This run uses the IHP SG13G2 PDK with a modified .lib file. The gates' delay, capacitance and power values were changed, so the results differ from those of the original IHP SG13G2. The other PDK files (.lef, .gds, wire RC) are unchanged.

## src/rtl/wand_pkg.sv

```systemverilog
// Shared types and constants for the wired-AND arbitrating transmitter.
// WAND_TX_PARITY_EN adds an even-parity bit after the payload.
package wand_pkg;

  typedef enum logic [2:0] {
    S_IDLE   = 3'd0,
    S_START  = 3'd1,
    S_DATA   = 3'd2,
    S_PARITY = 3'd3,
    S_STOP   = 3'd4
  } wand_state_t;

  localparam int DEF_DATA_W     = 8;
  localparam int DEF_BIT_CYCLES = 4;

`ifdef WAND_TX_PARITY_EN
  localparam int PARITY_W = 1;
`else
  localparam int PARITY_W = 0;
`endif

  // Logical bit value placed on the line for a given frame position.
  function automatic logic tx_bit(input wand_state_t s, input logic data_msb,
                                  input logic par);
    logic b;
    b = 1'b1;
    case (s)
      S_START:  b = 1'b0;
      S_DATA:   b = data_msb;
      S_PARITY: b = par;
      default:  b = 1'b1;
    endcase
    return b;
  endfunction

endpackage

```

## src/rtl/wand_bit_timer.sv

```systemverilog
// Bit-time counter: runs 0..BIT_CYCLES-1 and flags the mid-bit sample point
// and the last cycle of each bit.
module wand_bit_timer #(
  parameter int BIT_CYCLES = 4
) (
  input  logic clk,
  input  logic rst_n,
  input  logic clr,
  output logic sample,
  output logic bit_end
);

  localparam int CNT_W = (BIT_CYCLES > 2) ? $clog2(BIT_CYCLES) : 1;
  localparam logic [CNT_W-1:0] CNT_LAST = CNT_W'(BIT_CYCLES - 1);
  localparam logic [CNT_W-1:0] CNT_MID  = CNT_W'(BIT_CYCLES / 2);

  logic [CNT_W-1:0] count;

  always_ff @(posedge clk) begin
    if (!rst_n || clr) begin
      count <= '0;
    end else if (count == CNT_LAST) begin
      count <= '0;
    end else begin
      count <= count + 1'b1;
    end
  end

  assign sample  = (count == CNT_MID) && !clr;
  assign bit_end = (count == CNT_LAST) && !clr;

endmodule

```

## src/rtl/wand_arb_tx.sv

```systemverilog
// Wired-AND bus transmitter with bitwise arbitration and receive-back.
// Optional even parity bit controlled by WAND_TX_PARITY_EN.
module wand_arb_tx
  import wand_pkg::*;
#(
  parameter int DATA_W     = DEF_DATA_W,
  parameter int BIT_CYCLES = DEF_BIT_CYCLES
) (
  input  logic              clk,
  input  logic              rst_n,
  input  logic              start,
  input  logic [DATA_W-1:0] data_in,
  input  logic              bus_in,
  output logic              drive_low,
  output logic              busy,
  output logic              done,
  output logic              arb_lost,
  output logic              frame_err,
  output logic [DATA_W-1:0] rx_data,
  output wand_state_t       fsm_state
);

  localparam int IDX_W = (DATA_W > 2) ? $clog2(DATA_W) : 1;
  localparam logic [IDX_W-1:0] IDX_LAST = IDX_W'(DATA_W - 1);

  // Handshake: start is taken in the cycle it is high while IDLE, the line is
  // recessive and no done pulse is showing; anything else is dropped. done is
  // a one-cycle completion strobe, and busy covers every cycle in between.

  wand_state_t       state, state_nxt;
  logic [IDX_W-1:0]  bit_idx, bit_idx_nxt;
  logic [DATA_W-1:0] tx_sr, tx_sr_nxt;
  logic [DATA_W-1:0] rx_nxt;
  logic              par_bit, par_nxt;
  logic              lost_nxt, ferr_nxt, done_nxt, busy_nxt, drive_nxt;
  logic              accept, cur_bit;
  logic              sample, bit_end;

  wand_bit_timer #(
    .BIT_CYCLES(BIT_CYCLES)
  ) u_timer (
    .clk    (clk),
    .rst_n  (rst_n),
    .clr    (state == S_IDLE),
    .sample (sample),
    .bit_end(bit_end)
  );

  always_ff @(posedge clk) begin
    if (!rst_n) begin
      state     <= S_IDLE;
      bit_idx   <= '0;
      tx_sr     <= '0;
      par_bit   <= 1'b0;
      rx_data   <= '0;
      drive_low <= 1'b0;
      busy      <= 1'b0;
      done      <= 1'b0;
      arb_lost  <= 1'b0;
      frame_err <= 1'b0;
    end else begin
      state     <= state_nxt;
      bit_idx   <= bit_idx_nxt;
      tx_sr     <= tx_sr_nxt;
      par_bit   <= par_nxt;
      rx_data   <= rx_nxt;
      drive_low <= drive_nxt;
      busy      <= busy_nxt;
      done      <= done_nxt;
      arb_lost  <= lost_nxt;
      frame_err <= ferr_nxt;
    end
  end

  always_comb begin
    state_nxt   = state;
    bit_idx_nxt = bit_idx;
    tx_sr_nxt   = tx_sr;
    par_nxt     = par_bit;
    rx_nxt      = rx_data;
    lost_nxt    = arb_lost;
    ferr_nxt    = frame_err;
    busy_nxt    = busy;
    done_nxt    = 1'b0;
    accept      = (state == S_IDLE) && start && bus_in && !done;
    cur_bit     = tx_bit(state, tx_sr[DATA_W-1], par_bit);

    case (state)
      S_IDLE: begin
        if (accept) begin
          state_nxt   = S_START;
          tx_sr_nxt   = data_in;
          par_nxt     = ^data_in;
          bit_idx_nxt = '0;
          lost_nxt    = 1'b0;
          ferr_nxt    = 1'b0;
          busy_nxt    = 1'b1;
        end
      end
      S_START: begin
        if (bit_end) state_nxt = S_DATA;
      end
      S_DATA: begin
        // Sampling continues after a loss so rx_data ends up with the winner's payload.
        if (sample) begin
          rx_nxt = {rx_data[DATA_W-2:0], bus_in};
          if (cur_bit && !bus_in) lost_nxt = 1'b1;
        end
        if (bit_end) begin
          tx_sr_nxt   = tx_sr << 1;
          bit_idx_nxt = bit_idx + 1'b1;
          if (bit_idx == IDX_LAST) begin
            bit_idx_nxt = '0;
`ifdef WAND_TX_PARITY_EN
            state_nxt = S_PARITY;
`else
            state_nxt = S_STOP;
`endif
          end
        end
      end
      S_PARITY: begin
        if (sample && cur_bit && !bus_in) lost_nxt = 1'b1;
        if (bit_end) state_nxt = S_STOP;
      end
      S_STOP: begin
        if (sample && !bus_in) ferr_nxt = 1'b1;
        if (bit_end) begin
          state_nxt = S_IDLE;
          done_nxt  = 1'b1;
          busy_nxt  = 1'b0;
        end
      end
      default: state_nxt = S_IDLE;
    endcase

    // Registered line drive follows the bit of the upcoming cycle.
    drive_nxt = (state_nxt != S_IDLE) && !lost_nxt &&
                !tx_bit(state_nxt, tx_sr_nxt[DATA_W-1], par_nxt);
  end

  assign fsm_state = state;

endmodule

```

## config.mk

```make
export PLATFORM = ihp-sg13g2
export DESIGN_NAME = wand_arb_tx
export DESIGN_NICKNAME = d
export VERILOG_FILES = /design/src/rtl/wand_pkg.sv /design/src/rtl/wand_bit_timer.sv /design/src/rtl/wand_arb_tx.sv
export SDC_FILE = /design/constraint.sdc
export NUM_CORES = 1
export LEC_CHECK = 0
export BUFFER_PORTS_ARGS = -buffer_cell sg13g2_buf_2
export CAP_MARGIN = 20
export CORE_UTILIZATION = 55
export CTS_CLUSTER_DIAMETER = 200
export DETAILED_ROUTE_END_ITERATION = 12
export GPL_TIMING_DRIVEN = 0
export HOLD_SLACK_MARGIN = 0.15
export LIB_FILES = /design/modified/sg13g2_stdcell_typ_1p20V_25C.lib
export PLACE_DENSITY = 0.77
export SYNTH_ARGS = -nofsm -noshare
export SYNTH_HDL_FRONTEND = slang
export SYNTH_SLANG_ARGS = --single-unit
```

## constraint.sdc

```tcl
create_clock -name clk -period 2.3 [get_ports clk]
set_input_delay 0.115 -clock clk [delete_from_list [all_inputs] [get_ports clk]]
set_output_delay 0.115 -clock clk [all_outputs]
set_load 0.05 [all_outputs]
```

## ihp-sg13g2_excerpts/config.mk

```make
# From ihp-sg13g2/config.mk (excerpt)
# The design's config.mk overrides what is set with ?=.
export DONT_USE_CELLS += \
sg13g2_lgcp_1 \
sg13g2_sighold \
sg13g2_slgcp_1 \
sg13g2_dfrbp_2
export CORE_MARGIN ?= 17.5
export PLACE_DENSITY ?= 0.65
export MIN_ROUTING_LAYER    ?= Metal2
export MAX_ROUTING_LAYER    ?= Metal5
```

## ihp-sg13g2_excerpts/tech.lef

```lef
# From ihp-sg13g2/lef/sg13g2_tech.lef (excerpt)
LAYER Metal1
  TYPE ROUTING ;
  DIRECTION HORIZONTAL ;
  PITCH 0.42 ;
  WIDTH 0.16 ;
END Metal1
LAYER Metal2
  TYPE ROUTING ;
  DIRECTION VERTICAL ;
  PITCH 0.48 ;
  WIDTH 0.20 ;
END Metal2
LAYER Metal3
  TYPE ROUTING ;
  DIRECTION HORIZONTAL ;
  PITCH 0.42 ;
  WIDTH 0.20 ;
END Metal3
LAYER Metal4
  TYPE ROUTING ;
  DIRECTION VERTICAL ;
  PITCH 0.48 ;
  WIDTH 0.20 ;
END Metal4
LAYER Metal5
  TYPE ROUTING ;
  DIRECTION HORIZONTAL ;
  PITCH 0.42 ;
  WIDTH 0.20 ;
END Metal5
# From ihp-sg13g2/lef/sg13g2_stdcell.lef (excerpt)
SITE CoreSite
  CLASS CORE ;
  SIZE 0.48 BY 3.78 ;
END CoreSite
```

## ihp-sg13g2_excerpts/setRC.tcl

```tcl
# From ihp-sg13g2/setRC.tcl (excerpt)
# kohm/um and pF/um, for estimates until the routed wires are extracted.
set_layer_rc -layer Metal2 -resistance 2.53519E-03 -capacitance 1.69121E-04
set_layer_rc -layer Metal3 -resistance 1.54329E-03 -capacitance 1.82832E-04
set_layer_rc -layer Metal4 -resistance 6.31424E-04 -capacitance 1.66454E-04
set_layer_rc -layer Metal5 -resistance 6.84051E-04 -capacitance 8.57431E-05
set_wire_rc -signal -resistance 2.07259E-03 -capacitance 1.73072E-04
set_wire_rc -clock -resistance 2.48603E-03 -capacitance 1.44812E-04
```

## ihp-sg13g2_excerpts/modified/cells.lib

```liberty
/* modified .lib: these are not the original PDK's values */
/* Excerpt of the modified library that the flow read. It holds, for a selection of cell families,
   the type with the most instances after synthesis (run 1). It also covers part of the worst setup
   path after layout (run 1). Some of that path's arcs have their delay table, with only the index
   points near the path's slews and loads. Where several tables fit an arc's edges, the slowest sets
   its delay; tables that set no delay on this path are left out. The other tables are samples, cut
   to their first index points. Other cells, attributes and tables are omitted. */
/* /design/modified/sg13g2_stdcell_typ_1p20V_25C.lib (modified) */
library (sg13g2_stdcell_typ_1p20V_25C) {
  delay_model : table_lookup;
  capacitive_load_unit (1,pf);
  leakage_power_unit : "1pW";
  time_unit : "1ns";
  voltage_unit : "1V";
  nom_voltage : 1.2;
  power_lut_template (POWER_7x7ds1) {
    variable_1 : input_transition_time;
    variable_2 : total_output_net_capacitance;
  }
  lu_table_template (TIMING_DELAY_7x7ds1) {
    variable_1 : input_net_transition;
    variable_2 : total_output_net_capacitance;
  }
  power_lut_template (passive_POWER_7x1ds1) {
    variable_1 : input_transition_time;
  }
  cell (sg13g2_a21oi_1) {
    area : 9.072;
    cell_leakage_power : 138.517;
    pin (Y) {
      direction : "output";
      function : "!((A1*A2)+B1)";
      max_capacitance : 0.3;
      internal_power () {
        related_pin : "B1";
        rise_power (POWER_7x7ds1) {
          index_1 ("0.0186, 0.0966, 0.174");
          index_2 ("0.001, 0.0234");
          values ( \
            "0.00403475, 0.00483976", \
            "0.0039278, 0.00439202", \
            "0.00420486, 0.00425429" \
          );
        }
      }
    }
    pin (A1) {
      direction : "input";
      capacitance : 0.002381;
    }
    pin (A2) {
      direction : "input";
      capacitance : 0.0024091;
    }
    pin (B1) {
      direction : "input";
      capacitance : 0.00227385;
    }
  }
  cell (sg13g2_a22oi_1) {
    area : 10.8486;
    pin (Y) {
      direction : "output";
      function : "!((A1*A2)+(B1*B2))";
      max_capacitance : 0.3;
      timing () {
        related_pin : "B1";
        timing_sense : negative_unate;
        timing_type : combinational;
        when : "(A1 * !A2)";
        cell_fall (TIMING_DELAY_7x7ds1) {
          index_1 ("0.0966, 0.174");
          index_2 ("0.001, 0.0234, 0.039");
          values ( \
            "0.11453, 0.298804, 0.412613", \
            "0.142119, 0.354387, 0.473507" \
          );
        }
      }
    }
    pin (A1) {
      direction : "input";
      capacitance : 0.00245185;
    }
    pin (A2) {
      direction : "input";
      capacitance : 0.0024456;
    }
    pin (B1) {
      direction : "input";
      capacitance : 0.00239992;
    }
    pin (B2) {
      direction : "input";
      capacitance : 0.00238216;
    }
  }
  cell (sg13g2_and2_1) {
    area : 9.072;
    cell_leakage_power : 202.287;
    pin (X) {
      direction : "output";
      function : "(A*B)";
      max_capacitance : 0.3;
      timing () {
        related_pin : "A";
        timing_sense : positive_unate;
        timing_type : combinational;
        cell_rise (TIMING_DELAY_7x7ds1) {
          index_1 ("0.0186, 0.0966");
          index_2 ("0.001, 0.0234");
          values ( \
            "0.110717, 0.225587", \
            "0.164474, 0.280969" \
          );
        }
      }
    }
    pin (A) {
      direction : "input";
      capacitance : 0.00226288;
    }
    pin (B) {
      direction : "input";
      capacitance : 0.00225715;
    }
  }
  cell (sg13g2_buf_1) {
    area : 7.2576;
    cell_leakage_power : 152.237;
    pin (X) {
      direction : "output";
      function : "A";
      max_capacitance : 0.3;
      timing () {
        related_pin : "A";
        timing_sense : positive_unate;
        timing_type : combinational;
        cell_rise (TIMING_DELAY_7x7ds1) {
          index_1 ("0.0186, 0.0966");
          index_2 ("0.001, 0.0234, 0.039");
          values ( \
            "0.057653, 0.133765, 0.184314", \
            "0.0962502, 0.173104, 0.223735" \
          );
        }
      }
    }
    pin (A) {
      direction : "input";
      capacitance : 0.00190125;
    }
  }
  cell (sg13g2_buf_2) {
    area : 9.072;
    pin (X) {
      direction : "output";
      function : "A";
      max_capacitance : 0.6;
      timing () {
        related_pin : "A";
        timing_sense : positive_unate;
        timing_type : combinational;
        cell_rise (TIMING_DELAY_7x7ds1) {
          index_1 ("0.0966, 0.174, 0.3294");
          index_2 ("0.001, 0.0468");
          values ( \
            "0.10847, 0.191079", \
            "0.13657, 0.220898", \
            "0.177239, 0.266472" \
          );
        }
      }
    }
    pin (A) {
      direction : "input";
      capacitance : 0.00220018;
    }
  }
  cell (sg13g2_dfrbpq_1) {
    area : 48.9888;
    cell_leakage_power : 775.984;
    pin (Q) {
      direction : "output";
      function : "IQ";
      max_capacitance : 0.3;
      timing () {
        related_pin : "CLK";
        timing_sense : non_unate;
        timing_type : rising_edge;
        cell_fall (TIMING_DELAY_7x7ds1) {
          index_1 ("0.0186, 0.0966, 0.174");
          index_2 ("0.0234, 0.039");
          values ( \
            "0.328315, 0.382658", \
            "0.387559, 0.442117", \
            "0.427208, 0.481706" \
          );
        }
      }
    }
    pin (CLK) {
      direction : "input";
      capacitance : 0.00268659;
      internal_power () {
        rise_power (passive_POWER_7x1ds1) {
          index_1 ("0.0186, 0.0966");
          values ( \
            "0.0197738, 0.0190823" \
          );
        }
      }
    }
    pin (D) {
      direction : "input";
      capacitance : 0.00137703;
    }
    pin (RESET_B) {
      direction : "input";
      capacitance : 0.00493406;
    }
    ff (IQ,IQN) {
      clear : "RESET_B'";
      clocked_on : "CLK";
      next_state : "D";
    }
  }
  cell (sg13g2_inv_1) {
    area : 5.4432;
    cell_leakage_power : 61.1131;
    pin (Y) {
      direction : "output";
      function : "!(A)";
      max_capacitance : 0.3;
      timing () {
        related_pin : "A";
        timing_sense : negative_unate;
        timing_type : combinational;
        cell_rise (TIMING_DELAY_7x7ds1) {
          index_1 ("0.0186, 0.0966");
          index_2 ("0.001, 0.0234, 0.039");
          values ( \
            "0.0213873, 0.0882928, 0.133262", \
            "0.0414267, 0.132474, 0.179236" \
          );
        }
      }
    }
    pin (A) {
      direction : "input";
      capacitance : 0.00197854;
    }
  }
  cell (sg13g2_nand2_1) {
    area : 7.2576;
    cell_leakage_power : 91.8075;
    pin (Y) {
      direction : "output";
      function : "!(A*B)";
      max_capacitance : 0.3;
      timing () {
        related_pin : "A";
        timing_sense : negative_unate;
        timing_type : combinational;
        cell_rise (TIMING_DELAY_7x7ds1) {
          index_1 ("0.0186, 0.0966");
          index_2 ("0.001, 0.0234");
          values ( \
            "0.0240811, 0.0920719", \
            "0.0463279, 0.137284" \
          );
        }
      }
      internal_power () {
        related_pin : "B";
        rise_power (POWER_7x7ds1) {
          index_1 ("0.0186, 0.0966, 0.174");
          index_2 ("0.001, 0.0234");
          values ( \
            "0.00320331, 0.00344559", \
            "0.00295279, 0.00322205", \
            "0.00314384, 0.00312078" \
          );
        }
      }
    }
    pin (A) {
      direction : "input";
      capacitance : 0.00199129;
    }
    pin (B) {
      direction : "input";
      capacitance : 0.0020549;
    }
  }
  cell (sg13g2_nor2_1) {
    area : 7.2576;
    cell_leakage_power : 80.4358;
    pin (Y) {
      direction : "output";
      function : "!(A+B)";
      max_capacitance : 0.3;
    }
    pin (A) {
      direction : "input";
      capacitance : 0.00240214;
    }
    pin (B) {
      direction : "input";
      capacitance : 0.00230606;
    }
  }
  cell (sg13g2_nor4_2) {
    area : 21.7728;
    pin (Y) {
      direction : "output";
      function : "!(A+B+C+D)";
      max_capacitance : 0.6;
      timing () {
        related_pin : "C";
        timing_sense : negative_unate;
        timing_type : combinational;
        cell_rise (TIMING_DELAY_7x7ds1) {
          index_1 ("0.0186, 0.0966");
          index_2 ("0.001, 0.0468");
          values ( \
            "0.152788, 0.612065", \
            "0.192326, 0.65569" \
          );
        }
      }
    }
    pin (A) {
      direction : "input";
      capacitance : 0.00454952;
    }
    pin (B) {
      direction : "input";
      capacitance : 0.00451656;
    }
    pin (C) {
      direction : "input";
      capacitance : 0.00448093;
    }
    pin (D) {
      direction : "input";
      capacitance : 0.00437184;
    }
  }
  cell (sg13g2_o21ai_1) {
    area : 9.072;
    cell_leakage_power : 96.2464;
    pin (Y) {
      direction : "output";
      function : "!((A1+A2)*B1)";
      max_capacitance : 0.3;
      timing () {
        related_pin : "A1";
        timing_sense : negative_unate;
        timing_type : combinational;
        cell_rise (TIMING_DELAY_7x7ds1) {
          index_1 ("0.0186, 0.0966, 0.174");
          index_2 ("0.001, 0.0234");
          values ( \
            "0.0755309, 0.252699", \
            "0.107744, 0.289316", \
            "0.128689, 0.320654" \
          );
        }
      }
    }
    pin (A1) {
      direction : "input";
      capacitance : 0.00262981;
    }
    pin (A2) {
      direction : "input";
      capacitance : 0.00260567;
    }
    pin (B1) {
      direction : "input";
      capacitance : 0.00250351;
    }
  }
  cell (sg13g2_or2_2) {
    area : 10.8864;
    cell_leakage_power : 218.555;
    pin (X) {
      direction : "output";
      function : "(A+B)";
      max_capacitance : 0.6;
      timing () {
        related_pin : "A";
        timing_sense : positive_unate;
        timing_type : combinational;
        cell_fall (TIMING_DELAY_7x7ds1) {
          index_1 ("0.0966, 0.174");
          index_2 ("0.001, 0.0468");
          values ( \
            "0.223813, 0.34069", \
            "0.258868, 0.377342" \
          );
        }
      }
    }
    pin (A) {
      direction : "input";
      capacitance : 0.00228416;
    }
    pin (B) {
      direction : "input";
      capacitance : 0.00212378;
    }
  }
  cell (sg13g2_tiehi) {
    area : 7.2576;
    cell_leakage_power : 55.1628;
    pin (L_HI) {
      direction : "output";
      function : "1";
    }
  }
  cell (sg13g2_xnor2_1) {
    area : 14.5152;
    cell_leakage_power : 190.872;
    pin (Y) {
      direction : "output";
      function : "!(A^B)";
      max_capacitance : 0.3;
      timing () {
        related_pin : "A";
        timing_sense : non_unate;
        timing_type : combinational;
        cell_rise (TIMING_DELAY_7x7ds1) {
          index_1 ("0.0186, 0.0966, 0.174");
          index_2 ("0.001, 0.0234, 0.039");
          values ( \
            "0.083226, 0.285215, 0.422811", \
            "0.125365, 0.334432, 0.472585", \
            "0.151542, 0.376942, 0.516288" \
          );
        }
      }
    }
    pin (A) {
      direction : "input";
      capacitance : 0.00387904;
    }
    pin (B) {
      direction : "input";
      capacitance : 0.00351093;
    }
  }
}
```

(results with the modified .lib)
# Cells and area after synthesis (run 1), for the excerpt's cell types
# synth_cell_usage
cell	n	area_um2
dfrbpq_1	30	1469.7
a21oi_1	25	226.8
nand2_1	21	152.4
o21ai_1	15	136.1
a22oi_1	11	119.3
nor2_1	11	79.8
xnor2_1	7	101.6
inv_1	6	32.7
buf_1	5	36.3
and2_1	3	27.2
nor4_2	1	21.8
or2_2	1	10.9
buf_2	1	9.1
tiehi	1	7.3
other types (11)	22	219.5
all cells	160	2650.4

# Cell delays on the worst setup path of the routed design (run 1)
# Extracted parasitics: loads include the wires, and delays are computed at the effective capacitance, not at the whole load.
# layout_path_start
path_type	flip-flop to flip-flop
launch_clk_at_ns	0.2608
# layout_arcs
cell	pins	edges	wire_delay_in_ns	input_transition_ns	load_pF	arc_delay_ns	t_out_ns
dfrbpq_1	CLK->Q	rise->fall	0.0000	0.0500	0.0294	0.3726	0.6334
or2_2	A->X	fall->fall	0.0004	0.1500	0.0137	0.2808	0.9147
nor4_2	C->Y	fall->rise	0.0001	0.0722	0.0132	0.3026	1.2173
buf_2	A->X	rise->rise	0.0001	0.2807	0.0358	0.2308	1.4483
buf_2	A->X	rise->rise	0.0006	0.1013	0.0112	0.1285	1.5773
buf_1	A->X	rise->rise	0.0000	0.0424	0.0314	0.1715	1.7489
a22oi_1	B1->Y	rise->fall	0.0007	0.1551	0.0033	0.1566	1.9062
a21oi_1	A1->Y	fall->rise	0.0000	0.1104	0.0052	0.1786	2.0848
# layout_path_end
arrival_time_ns	2.0848
required_ns	2.3290
path_slack_ns	0.2442

(results with the modified .lib)
==> summary.txt, run 1 <==
Synth
  – Synth Area per Inst: 16.6 um2
  – Netlist cell types: 25
  – Post-synthesis sequential area ratio: 55.5%
  – Syn Inst Count: 160
  – FF+latch count, synth: 30
  – Area of the mapped netlist: 0.00265 mm2
  – Yosys warns: 1

Route
  – Via density per instance: 5.62
  – DR pass1 iterations: 4
  – Post-DR wirelength/cell: 21.1 um
  – Post-Route WL: 5020 um
  – Remaining antenna violation count: 0
  – DRT iter0 DRCs: 87
  – Routed vias: 1337
  – Drt drc: 0

Pwr
  – Cell Pwr Density: 503 mW/mm2
  – Peak supply drop: 4.77 mV
  – Pleak: 0.0960 uW

Floorplan
  – N_taps: 0
  – Initial Util: 59.7%
  – Placement Rows: 17
  – # IOs: 28
  – Core Footprint: 0.00444 mm2
  – Die height: 104 um
  – Die area: 0.0109 mm2
  – Die Wd: 104 um

Worst setup path
  – Reg2Reg Setup Slack: 0.24 ns
  – Worst R2R Path Depth: 7
  – CP required: 2.33 ns
  – Worst Setup End Kind: flip-flop
  – Critical Path AT: 2.08 ns
  – Crit start category: flip-flop
  – Max FO, Critical Path: 8
  – Setup CP Type: reg2reg

Timing
  – Clk_skew: 0.00913 ns
  – Slew margin rel.: 85.4%
  – Max-fanout violation count: 0
  – Slew Viols, Final: 0
  – Worst-margin pin slew: 0.366 ns
  – Final setup vio count: 0
  – Max Clk Rate: 486 MHz
  – Tmin final: 2.06 ns
  – Final hold vios: 0
  – Setup TNS: 0 ns
  – Final hold slack: 0.195 ns
  – Fin crit share: 89.4%
  – RSZ-0062 raised after global routing: no

CTS
  – TritonCTS clock tree: done
  – Clk buf depth: 2
  – # clock sinks: 30
  – CTS root buf: buf_2
  – CTS clk-pin slew, worst paths: 0.06 ns
  – Setup repair bufs after CTS: 0
  – CTS HTree Levels: 3
  – Total CTS buffers: 9
  – Clk Latency, worst-skew pair: 0.27 ns

Finish
  – Layout area overhead: 25.1%
  – Final net count: 250
  – Util after Layout: 74.7%
  – Non-filler cells, final: 238
  – Most frequent cells in the layout: buf_2, dfrbpq_1, tiehi, a21oi_1, nand2_1
  – # diodes: 0
  – Share of cells above drive strength 1: 18.5%
  – Fill cell instance count of the final layout: 205
  – Commonest non-fill, non-tap cell in the layout: buf_2

Status
  – Status: complete, no violations

Worst hold path
  – WHS Path Cells: 3
  – Worst Hold Class: in2reg

Placement
  – # port buffers: 27
  – GPL Wtd Cong: 0.475
  – Inst Count DP: 225
  – Dpl hpwl: 4000 um

Global routing
  – First-pass GRT wire length: 8500 um
  – Vias in the first global route: 1383
  – Largest net degree at the start of global routing: 9
  – Initial antenna violation count: 0
  – All-Layer GR Usage: 7.22%
  – Total gr overflow: 0

Job
  – Max-cap viol count: 0
## layout make-up
cell class                 instances  area (um2)  share of cell area (%)
sequential                        30        1470                    44.3
multi-input combinational        116        1080                    32.6
timing repair buffer              38         345                    10.4
tie                               30         218                    6.56
clock buffer                      11         111                    3.34
buffer                             7        59.9                    1.81
inverter                           6        32.7                   0.985
## cell families (layout without fill, tap and decap cells)
family	after synthesis	count (layout)	share of synthesized area, %
AO/OA/AOI/OAI	52	52	18.7
XOR/XNOR	7	7	3.83
buffers and inverters	13	62	3.49
flip-flops	30	30	55.5
other	1	30	0.274
AND/OR/NAND/NOR	57	57	18.3
## metrics by stage
step	worst slack, ns	instance area, um2	power, uW
finish	0.244	3320	1670
global route	0.0412	3320	1700
CTS	0.178	3310	1670
detailed placement	0.198	3170	1390
global placement	0.0344	3110	1380
floorplan	0.330	2860	1360
## critical path: stages, from the launching register on
cell and delay [ns]:
dfrbpq_1 0.37, or2_2 0.28, nor4_2 0.30, buf_2 0.23
buf_2 0.13, buf_1 0.17, a22oi_1 0.16, a21oi_1 0.18
## worst paths after layout
check | startpoint | to
max | fsm_state[1]$_SDFF_PN0_ | tx_sr[3]$_SDFFE_PN0P_
min | data_in[0] | tx_sr[0]$_SDFFE_PN0P_
max reg2reg | fsm_state[1]$_SDFF_PN0_ | tx_sr[3]$_SDFFE_PN0P_
min reg2reg | tx_sr[2]$_SDFFE_PN0P_ | tx_sr[2]$_SDFFE_PN0P_
## cells in the mapped netlist
master,number,area share (%)
nor2b_1,3,1.0
buf_2,1,0.34
a22oi_1,11,4.5
or2_2,1,0.41
and2_1,3,1.0
nand3b_1,1,0.48
nand2_1,21,5.8
nand4_1,1,0.41
o21ai_1,15,5.1
buf_1,5,1.4
tiehi,1,0.27
nand3_1,2,0.68
nor2_1,11,3.0
nor2_2,1,0.41
or2_1,1,0.34
nand2b_1,4,1.4
inv_1,6,1.2
a21oi_1,25,8.6
xnor2_1,7,3.8
nor4_1,2,0.82
nor3_1,5,1.7
a21o_1,1,0.48
dfrbpq_1,30,55
buf_4,1,0.55
nor4_2,1,0.82
## sequential cells by signal (all words and copies together) (netlist names), 2 cells and up
name,cells
bit_idx,3
fsm_state,3
rx_data,8
tx_sr,8
u_timer.count,2
## routing by layer
| layer | up-vias | GRT usage [%] | routed length [um] |
|---|---|---|---|
| Metal5 | - | 0 | 0 |
| Metal4 | 0 | 0 | 167 |
| Metal3 | 46 | 10.3 | 1970 |
| Metal2 | 589 | 19.9 | 2880 |
| Metal1 | 702 | - | - |
## power breakdown
group | switching, uW | internal (uW)
registers | 4.32 | 1280
clock network | 111 | 183
logic | 38.3 | 47.1
total | 154 | 1510
## what timing repair did
action,in CTS,in global routing
hold buffers,2,0
endpoints found under the setup margin,0,4
hold endpoints to repair,6,0
gates resized for setup,0,1
(Power assumes the default switching activity.)
==> run 2, diff against run 1 <==
BUFFER_PORTS_ARGS = -buffer_cell sg13g2_buf_4   (was -buffer_cell sg13g2_buf_2)
MAX_ROUTING_LAYER = Metal4   (was unset)
(results with the modified .lib)
==> run 2 against run 1 <==
Net effect: critical path depth unchanged; final area rose by 4.9%; power increased by 0.58%; combinational power increased by 14%; global-route usage is 2.9 points higher; setup slack worse by 0.036 ns; non-clock buffer count up 1; sequential share of layout area decreased by 2.1 points; clock power hardly changed; count of clock-buffer cells in the layout unchanged; hold slack better by 0.022 ns; clock skew shrank 0.0043 ns; critical endpoint is now tx_sr[7]$_SDFF_PN0_; largest cell class unchanged; highest routed layer unchanged.
==> summary.txt, run 2 (same netlist as run 1, synthesis figures left out) <==
Status
  – Status: complete, no violations

Floorplan
  – Initial Util: 59.7%
  – # IOs: 28
  – Die height: 104 um
  – Placement Rows: 17
  – Die Wd: 104 um
  – N_taps: 0
  – Core Footprint: 0.00444 mm2
  – Die area: 0.0109 mm2

CTS
  – CTS HTree Levels: 3
  – Total CTS buffers: 9
  – TritonCTS clock tree: done
  – Clk Latency, worst-skew pair: 0.26 ns
  – CTS clk-pin slew, worst paths: 0.05 ns
  – CTS root buf: buf_2
  – Clk buf depth: 2
  – # clock sinks: 30

Global routing
  – Total gr overflow: 0
  – Initial antenna violation count: 0
  – Vias in the first global route: 1437
  – Largest net degree at the start of global routing: 9
  – First-pass GRT wire length: 8550 um
  – All-Layer GR Usage: 10.1%

Finish
  – Most frequent cells in the layout: buf_4, dfrbpq_1, tiehi, a21oi_1, nand2_1
  – Layout area overhead: 31.3%
  – Biggest regs: rx_data (8), tx_sr (8)
  – Final net count: 251
  – Share of cells above drive strength 1: 18.4%
  – # diodes: 0
  – Fin area: 0.00348 mm2

Timing
  – Final hold vios: 0
  – Fin crit share: 91.0%
  – Final setup vio count: 0
  – Worst-margin pin slew: 0.381 ns
  – Setup TNS: 0 ns
  – RSZ-0062 raised after global routing: no
  – Slew Viols, Final: 0
  – Slew margin rel.: 84.8%
  – Max-fanout violation count: 0
  – Tmin final: 2.09 ns
  – Clk_skew: 0.00486 ns
  – Max Clk Rate: 478 MHz

Worst setup path
  – Max FO, Critical Path: 8
  – Critical Path AT: 2.13 ns
  – Worst Setup End Kind: flip-flop
  – CP required: 2.34 ns
  – Setup CP Type: reg2reg
  – Crit start category: flip-flop

Route
  – DRT iter0 DRCs: 89
  – Drt drc: 0
  – Remaining antenna violation count: 0
  – DR pass1 iterations: 4
  – Post-DR wirelength/cell: 21.2 um
  – Routed vias: 1360
  – Post-Route WL: 5070 um
  – Via density per instance: 5.69

Placement
  – # port buffers: 27
  – Cell Area, Placed: 0.00332 mm2
  – Dpl hpwl: 4080 um
  – GPL Wtd Cong: 0.587

Worst hold path
  – Worst Hold Class: in2reg

Pwr
  – Cell Pwr Density: 482 mW/mm2
  – Pleak: 0.0931 uW
  – Peak supply drop: 4.12 mV

Job
  – Max-cap viol count: 0
## run 2: final timing paths
check / start / to / slack (ns) / cells after the start
setup / recovery: fsm_state[0]$_SDFF_PN0_ / tx_sr[7]$_SDFF_PN0_ / 0.21 / 7
hold reg to reg: tx_sr[3]$_SDFFE_PN0P_ / tx_sr[3]$_SDFFE_PN0P_ / 0.49 / 2
hold / removal: data_in[5] / tx_sr[5]$_SDFFE_PN0P_ / 0.22 / 3
setup reg to reg: fsm_state[0]$_SDFF_PN0_ / tx_sr[7]$_SDFF_PN0_ / 0.21 / 7
## run 2: critical path, stage by stage, from the launching register on
cell	delay [ns]
dfrbpq_1	0.38
or2_2	0.28
nor4_2	0.31
buf_2	0.23
buf_2	0.13
buf_1	0.18
a22oi_1	0.19
a21oi_1	0.17
## run 2: metal layers
layer   track usage, %  routed length [um]
Metal2            19.9                2770
Metal3            10.2                1970
Metal4           0.268                 337
Metal5               -                   0
## run 2: final cells by class
class / instances / area (um2)
buffer: 7 / 59.9
inverter: 6 / 32.7
tie: 30 / 218
sequential: 30 / 1470
multi-input combinational: 116 / 1080
fill: 191 / 962
timing repair buffer: 39 / 508
clock buffer: 11 / 111
## run 2: what timing repair did
| item | CTS | global route |
|---|---|---|
| endpoints found under the setup margin | 0 | 3 |
| resized for setup | 0 | 1 |
| setup buffers | 0 | 0 |
| hold buffers | 2 | 1 |
| endpoints found under the hold margin | 6 | 1 |
## run 2: report_power, final
group          internal (uW)  switching, uW
Clock                    183            108
Combinational           58.2           39.3
Sequential              1280           5.04
## run 2: per-stage QoR
| stage | worst slack, ns | total power [uW] | hold slack [ns] | instances | utilization [%] |
|---|---|---|---|---|---|
| floorplan | 0.330 | 1360 | 0.220 | 189 | - |
| global placement | 0.0365 | 1390 | 0.330 | 216 | 73.2 |
| detailed placement | 0.197 | 1400 | 0.333 | 225 | 74.7 |
| CTS | 0.161 | 1680 | 0.163 | 238 | 77.9 |
| global route | 0.0103 | 1720 | 0.184 | 239 | 78.3 |
| finish | 0.208 | 1680 | 0.218 | 239 | 78.3 |
